$ cat config.mk
export PLATFORM = asap7
export DESIGN_NAME = mul_ckt
export DESIGN_NICKNAME = d
export VERILOG_FILES = /design/src/rtl/mul_pkg.sv /design/src/rtl/mul_datapath.sv /design/src/rtl/mul_ckt.sv
export SDC_FILE = /design/constraint.sdc
export NUM_CORES = 1
export LEC_CHECK = 0
export BUFFER_PORTS_ARGS = -buffer_cell BUFx4_ASAP7_75t_R
export CAP_MARGIN = 25
export CORE_ASPECT_RATIO = 0.8
export CORE_UTILIZATION = 45
export CORNER = WC
export DETAILED_ROUTE_END_ITERATION = 10
export PLACE_DENSITY = 0.7
export SLEW_MARGIN = 20
export SYNTH_ARGS = -nofsm -noshare
export SYNTH_HDL_FRONTEND = slang
export SYNTH_SLANG_ARGS = --single-unit
$ cat constraint.sdc
# times in ps, capacitances in fF
create_clock -name clk -period 555 [get_ports clk]
set_input_delay 27.75 -clock clk [delete_from_list [all_inputs] [get_ports clk]]
set_output_delay 27.75 -clock clk [all_outputs]
set_load 0.5 [all_outputs]
$ cat src/rtl/mul_pkg.sv
// Shared definitions for the repeated-addition multiplier.
package mul_pkg;

  // Default operand width; the product is twice this wide.
  localparam int MUL_W = 8;

  // Controller states, 2-bit encoding.
  typedef enum logic [1:0] {
    IDLE   = 2'd0,
    LOAD_B = 2'd1,
    ADD    = 2'd2,
    DONE   = 2'd3
  } state_t;

endpackage

$ cat src/rtl/mul_datapath.sv
// Datapath for the repeated-addition multiplier: multiplicand register,
// multiplier down-counter and product accumulator, steered by the controller.
module mul_datapath #(
  parameter int W = mul_pkg::MUL_W
) (
  input  logic           clk,
  input  logic           rst_n,
  input  logic [W-1:0]   data_in,
  input  logic           ldA,
  input  logic           ldB,
  input  logic           clrP,
  input  logic           add,
  output logic           Bzero,
  output logic [2*W-1:0] product
);

  logic [W-1:0]   r_a;
  logic [W-1:0]   r_b;
  logic [2*W-1:0] r_p;

  // Operand capture, countdown and accumulation.
  // NOTE: sequential state uses non-blocking (<=) so every register samples
  // pre-edge values; blocking here would make the add see a half-updated counter.
  always_ff @(posedge clk or negedge rst_n) begin
    if (!rst_n) begin
      r_a <= '0;
      r_b <= '0;
      r_p <= '0;
    end else begin
      if (ldA) r_a <= data_in;
      if (ldB) r_b <= data_in;
      if (clrP) begin
        r_p <= '0;
      end else if (add) begin
        // A is zero-extended; (2^W-1)^2 always fits in 2W bits.
        r_p <= r_p + {{W{1'b0}}, r_a};
        r_b <= r_b - 1'b1;
      end
    end
  end

  assign Bzero   = (r_b == '0);
  assign product = r_p;

endmodule

$ cat src/rtl/mul_ckt.sv
// Sequential repeated-addition multiplier: loads A then B over one bus,
// adds A once per cycle while counting B down, then strobes done.
module mul_ckt
  import mul_pkg::*;
#(
  parameter int W = MUL_W
) (
  input  logic           clk,
  input  logic           rst_n,
  input  logic           start,
  input  logic [W-1:0]   data_in,
  output logic           busy,
  output logic           done,
  output logic [2*W-1:0] product
);

  state_t r_state;
  state_t w_state_nxt;
  logic   w_ld_a;
  logic   w_ld_b;
  logic   w_clr_p;
  logic   w_add;
  logic   w_b_zero;

  // State register.
  always_ff @(posedge clk or negedge rst_n) begin
    if (!rst_n) r_state <= IDLE;
    else        r_state <= w_state_nxt;
  end

  // Next-state logic; start is only looked at in IDLE.
  always_comb begin
    w_state_nxt = r_state;
    case (r_state)
      IDLE:    if (start) w_state_nxt = LOAD_B;
      LOAD_B:  w_state_nxt = ADD;
      ADD:     if (w_b_zero) w_state_nxt = DONE;
      DONE:    w_state_nxt = IDLE;
      default: w_state_nxt = IDLE;
    endcase
  end

  // Datapath strobes and status outputs, decoded from the state register.
  // NOTE: every output gets a default first so no path leaves one unassigned,
  // which would otherwise infer a latch.
  always_comb begin
    w_ld_a  = 1'b0;
    w_ld_b  = 1'b0;
    w_clr_p = 1'b0;
    w_add   = 1'b0;
    busy    = 1'b1;
    done    = 1'b0;
    case (r_state)
      IDLE: begin
        busy   = 1'b0;
        w_ld_a = start;
      end
      LOAD_B: begin
        w_ld_b  = 1'b1;
        w_clr_p = 1'b1;
      end
      ADD:     w_add = ~w_b_zero;
      DONE:    done  = 1'b1;
      default: busy  = 1'b0;
    endcase
  end

  mul_datapath #(.W(W)) u_datapath (
    .clk     (clk),
    .rst_n   (rst_n),
    .data_in (data_in),
    .ldA     (w_ld_a),
    .ldB     (w_ld_b),
    .clrP    (w_clr_p),
    .add     (w_add),
    .Bzero   (w_b_zero),
    .product (product)
  );

endmodule

==> flow_summary.ini, run 1 <==
[clocking]
cts_hold_repair.buffers = 10
clock-root-buffer = BUFx2
clk_pin_slew_ps = 52
cts_setup_buffers = 0
ctsHtreeMaxLevel = 2
cts.sinks = 34
clk_path_buf_depth = 2
postCtsResizedCells = 0
cts_tree = done
numCtsBuffers = 5
clk_latency_ps = 78

[yosys]
synth_ff_type = DFFASRHQNx1
yosysSeqAreaShare_pct = 41.08
ys_ff_latch = 34
synth_cell_type_count = 36
netlist_area_sq_um = 31.38
postSynthAreaPerCell_sq_um = 0.1426
yosysWarnings = 1
synthArstFlopShare_pct = 100.0
synthCells = 220

[run]
cap_violations = 0

[sta]
setup_viol = 0
max_freq_ghz = 1.880
hold_ws_ps = 11.24
tns_ps = 0
tightest_slew_ps = 229.4
finalCriticalPeriod_ps = 531.9
rsz0062_at_grt = no
skew_ps = 8.384
period_share_pct = 95.83
setup_ws_ps = 23.15
slew_viol_final = 0
hold_viol = 0
max_slew_margin_pct = 28.31

[floorplan]
core-area_sq_um = 67.71
fp.dieH_microns = 9.468
die_width_microns = 11.34
ioPinCount = 29
dieArea_sq_um = 107.3
num_rows = 27
start_util_pct = 46.34

[pwr]
power_density_nw_per_um2 = 9475
leakagePower_nw = 393.9
peakVddDrop_mv = 2.649

[drt]
final_antenna_net_count = 0
wl_per_cell_microns = 1.676
drtPass1Iterations = 3
drt_iter0_markers = 73
vias_per_cell = 6.433
num_vias = 2303
drt_wl_total_microns = 600
drc_errors = 0

[worst_setup_path]
cpPeakStageDelay_ps = 102
reg2reg_setup_slack_ps = 23
cp_top_family = compound AO/OA/AOI/OAI gates
cp_data_required_time_ps = 629
crit_arrival_ps = 606
crit_path_top_delay_cell = DFFASRHQNx1
cp_cell_sequence = INVx1 > FAx1 > MAJx2 > MAJx2 > OA211x2 > OR4x2 > OA211x2 > AO21x2
worstSetupPathType = reg -> reg
cp_max_fo = 6
worst-path-buf-inv = 1
start_kind = register
worstSetupEndpointType = register

[global_routing]
grt_max_degree = 35
grt_pass1_wl_microns = 976
groute.usage.overall_pct = 7.198
grt_overflow = 0
grt_pass1_vias = 2073

[final_layout]
drive_above_1_share_pct = 37.50
final_nets = 315
syn_to_final_growth_pct = 25.42
antenna_cells = 0

[placed_design]
dp_slack_ps = 32.63
portBuffers = 28
gp_congestion = 0.5733
dpl.hpwl_microns = 441.6

[outcome]
outcome = completed

[worst_hold_path]
hold_path_class = in -> reg
==> logic make-up (layout without fill, tap and decap cells) <==
logic type                 after synthesis  in the layout  share of synthesized area, %
buffers and inverters                   33             84                         5.716
other                                    1             34                        0.1394
and+or+nand+nor                         62             62                         17.80
xor gates and xnor gates                11             11                         5.623
adders and majority gates                6              6                         2.742
DFF                                     34             34                         41.08
AOI/OAI and AO/OA                       73             73                         26.91
==> state kept, by name (all words and copies together), names as in the netlist <==
register / cells
u_datapath.r_b: 8
u_datapath.r_a: 8
u_datapath.product: 16
r_state: 2
==> report_power, final <==
group	leakage [nW]	switching [mW]	internal [mW]	total [mW]
registers	74.7	0.0269	0.0847	0.112
clock network	13.2	0.0191	0.0192	0.0383
logic	306	0.102	0.121	0.223
==> cells in the mapped netlist (8+ instances only) <==
cell type,n,area (sq um)
NOR2x1,15,1.312
DFFASRHQNx1,34,12.89
AO21x1,29,2.537
AND3x1,12,1.050
XNOR2x2,8,1.283
INVx1,24,1.050
OA211x2,9,1.050
OAI21x1,8,0.9331
NAND2x1,9,0.7873
==> metal layers <==
layer | part of all wire, % | GRT usage (%) | wire length, microns | vias to the layer above
M7 | 0 | 0 | 0 | -
M6 | 0 | 0 | 0 | 0
M5 | 3.0 | 1.997 | 18 | 0
M4 | 9.5 | 2.305 | 57 | 23
M3 | 45 | 12.92 | 268 | 120
M2 | 43 | 18.17 | 256 | 1268
M1 | - | - | - | 892
==> final timing paths <==
check	from	endpoint	depth (start not counted)
max	u_datapath.product[1]$_DFFE_PN0P_	u_datapath.product[12]$_DFFE_PN0P_	8
min	data_in[7]	u_datapath.r_a[7]$_DFFE_PN0P_	3
max reg2reg	u_datapath.product[1]$_DFFE_PN0P_	u_datapath.product[12]$_DFFE_PN0P_	8
min reg2reg	u_datapath.r_b[7]$_DFF_PN0_	u_datapath.r_b[7]$_DFF_PN0_	2
max in group asynchronous	rst_n	u_datapath.product[0]$_DFFE_PN0P_	6
min in group asynchronous	rst_n	u_datapath.product[6]$_DFFE_PN0P_	4
==> metrics by stage <==
| step | util [%] | instance area, sq um | std cells | total power, mW |
|---|---|---|---|---|
| after floorplan | - | 32.82 | 253 | 0.2928 |
| after global placement | 55.21 | 37.38 | 337 | 0.3327 |
| after detailed placement | 55.21 | 37.38 | 337 | 0.3346 |
| after CTS | 57.49 | 38.93 | 355 | 0.3734 |
| after global routing | 58.12 | 39.35 | 358 | 0.3885 |
| final | 58.12 | 39.35 | 358 | 0.3729 |
==> tightest hold or removal path: stages <==
cell    delay (ps)
BUFx2           23
BUFx4           38
AO21x1          31
==> layout make-up <==
type | count | area [sq um]
Multi-Input combinational cell | 152 | 16.65
Tap cell | 54 | 1.575
Fill cell | 381 | 28.36
Timing Repair Buffer | 52 | 4.884
Inverter | 24 | 1.050
Clock buffer | 8 | 0.8165
Sequential cell | 34 | 12.89
Tie cell | 34 | 1.487
==> cells in the final DEF, fill, tap and decap left out, types with 4 or more instances in the layout <==
cell,instances
OAI21x1,8
MAJx2,5
AND3x1,12
AO21x1,29
BUFx2,27
XNOR2x2,8
OR3x1,7
NOR2x1,15
AOI21x1,5
TIEHIx1,34
DFFASRHQNx1,34
OA211x2,9
AND2x2,7
AO221x1,4
OR2x2,7
BUFx4,28
INVx1,24
NAND2x1,9
No activity file was read; power rests on OpenSTA's default activity.
==> run 2: changes to the inputs <==
--- a/config.mk
+++ b/config.mk
@@ -10,9 +10,10 @@
 export CORE_ASPECT_RATIO = 0.8
 export CORE_UTILIZATION = 45
 export CORNER = WC
+export CTS_BUF_LIST = BUFx2_ASAP7_75t_R BUFx4_ASAP7_75t_R BUFx8_ASAP7_75t_R
 export DETAILED_ROUTE_END_ITERATION = 10
 export PLACE_DENSITY = 0.7
-export SLEW_MARGIN = 20
+export SLEW_MARGIN = 30
 export SYNTH_ARGS = -nofsm -noshare
 export SYNTH_HDL_FRONTEND = slang
 export SYNTH_SLANG_ARGS = --single-unit
==> flow_summary.ini, run 2 (same netlist as run 1, synthesis figures left out) <==
[outcome]
outcome = completed

[placed_design]
gp_congestion = 0.5733
dp_slack_ps = 30.03
portBuffers = 28
dpl.hpwl_microns = 451.3

[worst_setup_path]
worstSetupPathType = reg -> reg
cp_data_required_time_ps = 630
rr_startpoint = u_datapath.product[1]$_DFFE_PN0P_
start_kind = register
crit_arrival_ps = 612
cp_max_fo = 6
crit_path_start = u_datapath.product[1]$_DFFE_PN0P_
worstSetupEndpointType = register

[drt]
vias_per_cell = 6.557
num_vias = 2341
drt_iter0_markers = 55
drt_wl_total_microns = 593
wl_per_cell_microns = 1.661
final_antenna_net_count = 0
drc_errors = 0
drtPass1Iterations = 4

[floorplan]
dieArea_sq_um = 107.3
ioPinCount = 29
die_width_microns = 11.34
start_util_pct = 46.34
num_rows = 27
core-area_sq_um = 67.71
fp.dieH_microns = 9.468

[clocking]
cts_tree = done
ctsHtreeMaxLevel = 2
clk_latency_ps = 78
clock-root-buffer = BUFx2
clk_path_buf_depth = 2
clk_pin_slew_ps = 54
postCtsResizedCells = 0
cts.sinks = 34
numCtsBuffers = 5

[run]
cap_violations = 0

[worst_hold_path]
hold_start = data_in[1]
hold_path_class = in -> reg

[pwr]
leakagePower_nw = 387.5
peakVddDrop_mv = 2.705
power_density_nw_per_um2 = 9459
power_uw = 368.8

[sta]
max_freq_ghz = 1.865
setup_ws_ps = 18.87
tightest_slew_ps = 174.9
hold_viol = 0
rsz0062_at_grt = no
max_slew_margin_pct = 45.35
finalCriticalPeriod_ps = 536.1
tns_ps = 0
slew_viol_final = 0
skew_ps = 7.049
setup_viol = 0
period_share_pct = 96.60

[final_layout]
final_nets = 314
syn_to_final_growth_pct = 24.26
drive_above_1_share_pct = 37.29
antenna_cells = 0
largest_reg_flops = 16
layout_common_cells = DFFASRHQNx1 (34), TIEHIx1 (34), AO21x1 (29)

[global_routing]
grt_pass1_wl_microns = 971
groute.usage.overall_pct = 7.164
grt_max_degree = 35
grt_pass1_vias = 2086
grt_overflow = 0
==> run 2: changes by cell type in the layout (fill, tap and decap cells not counted), sizes merged <==
cell / previous run / this run
BUF: 60 / 57
INV: 24 / 26
==> run 2: report_power, final <==
part,switching (mW),internal (mW),leakage [nW],total [mW]
clock,0.0201,0.0131,10.1,0.0331
sequential,0.0272,0.0847,74.7,0.112
combinational,0.102,0.121,303,0.224
==> run 2: worst paths after layout <==
path,slack [ps],cells after the start,end
max in group asynchronous,495,3,u_datapath.product[0]$_DFFE_PN0P_
setup reg to reg,19,8,u_datapath.product[13]$_DFFE_PN0P_
hold / removal,10,3,u_datapath.r_a[1]$_DFFE_PN0P_
setup / recovery,19,8,u_datapath.product[13]$_DFFE_PN0P_
min in group asynchronous,16,3,u_datapath.product[7]$_DFFE_PN0P_
hold reg to reg,105,2,u_datapath.r_b[7]$_DFF_PN0_
==> run 2: area by class of cell <==
class,instances,area (sq um)
fill,372,28.72
multi-input combinational,152,16.65
sequential,34,12.89
timing repair buffer,51,4.651
tap,54,1.575
tie,34,1.487
inverter,24,1.050
clock buffer,6,0.5395
clock inverter,2,0.1458
==> run 2: per-layer routing <==
metal | wire [microns] | part of all wire (%) | global-route usage, %
M6 | 0 | 0 | 0
M2 | 250 | 42 | 17.81
M3 | 264 | 45 | 13.25
M4 | 61 | 10 | 2.190
M7 | 0 | 0 | 0
M5 | 17 | 2.9 | 1.877
==> run 2: what timing repair did <==
item,in CTS,in global routing
setup buffers,0,0
hold endpoints to repair,45,0
setup endpoints to repair,0,0
hold buffers,10,0
==> run 2: worst max-delay path: stages (launching register included) <==
cell and delay [ps]:
DFFASRHQNx1 105, INVx1 35, FAx1 42, MAJx2 53, MAJx2 49, OA211x2 60
OR4x2 92, OA211x2 58, AO21x2 40
==> run 2: metrics by stage <==
| step | util (%) | cells | hold slack [ps] | instance area [sq um] |
|---|---|---|---|---|
| 2_1_floorplan | - | 253 | -0.4978 | 32.82 |
| 3_3_place_gp | 55.21 | 337 | 60.54 | 37.38 |
| 3_5_place_dp | 55.47 | 339 | 61.02 | 37.56 |
| 4_1_cts | 57.56 | 357 | 7.384 | 38.97 |
| 5_1_grt | 57.58 | 357 | 2.664 | 38.99 |
| 6_report | 57.58 | 357 | 9.622 | 38.99 |
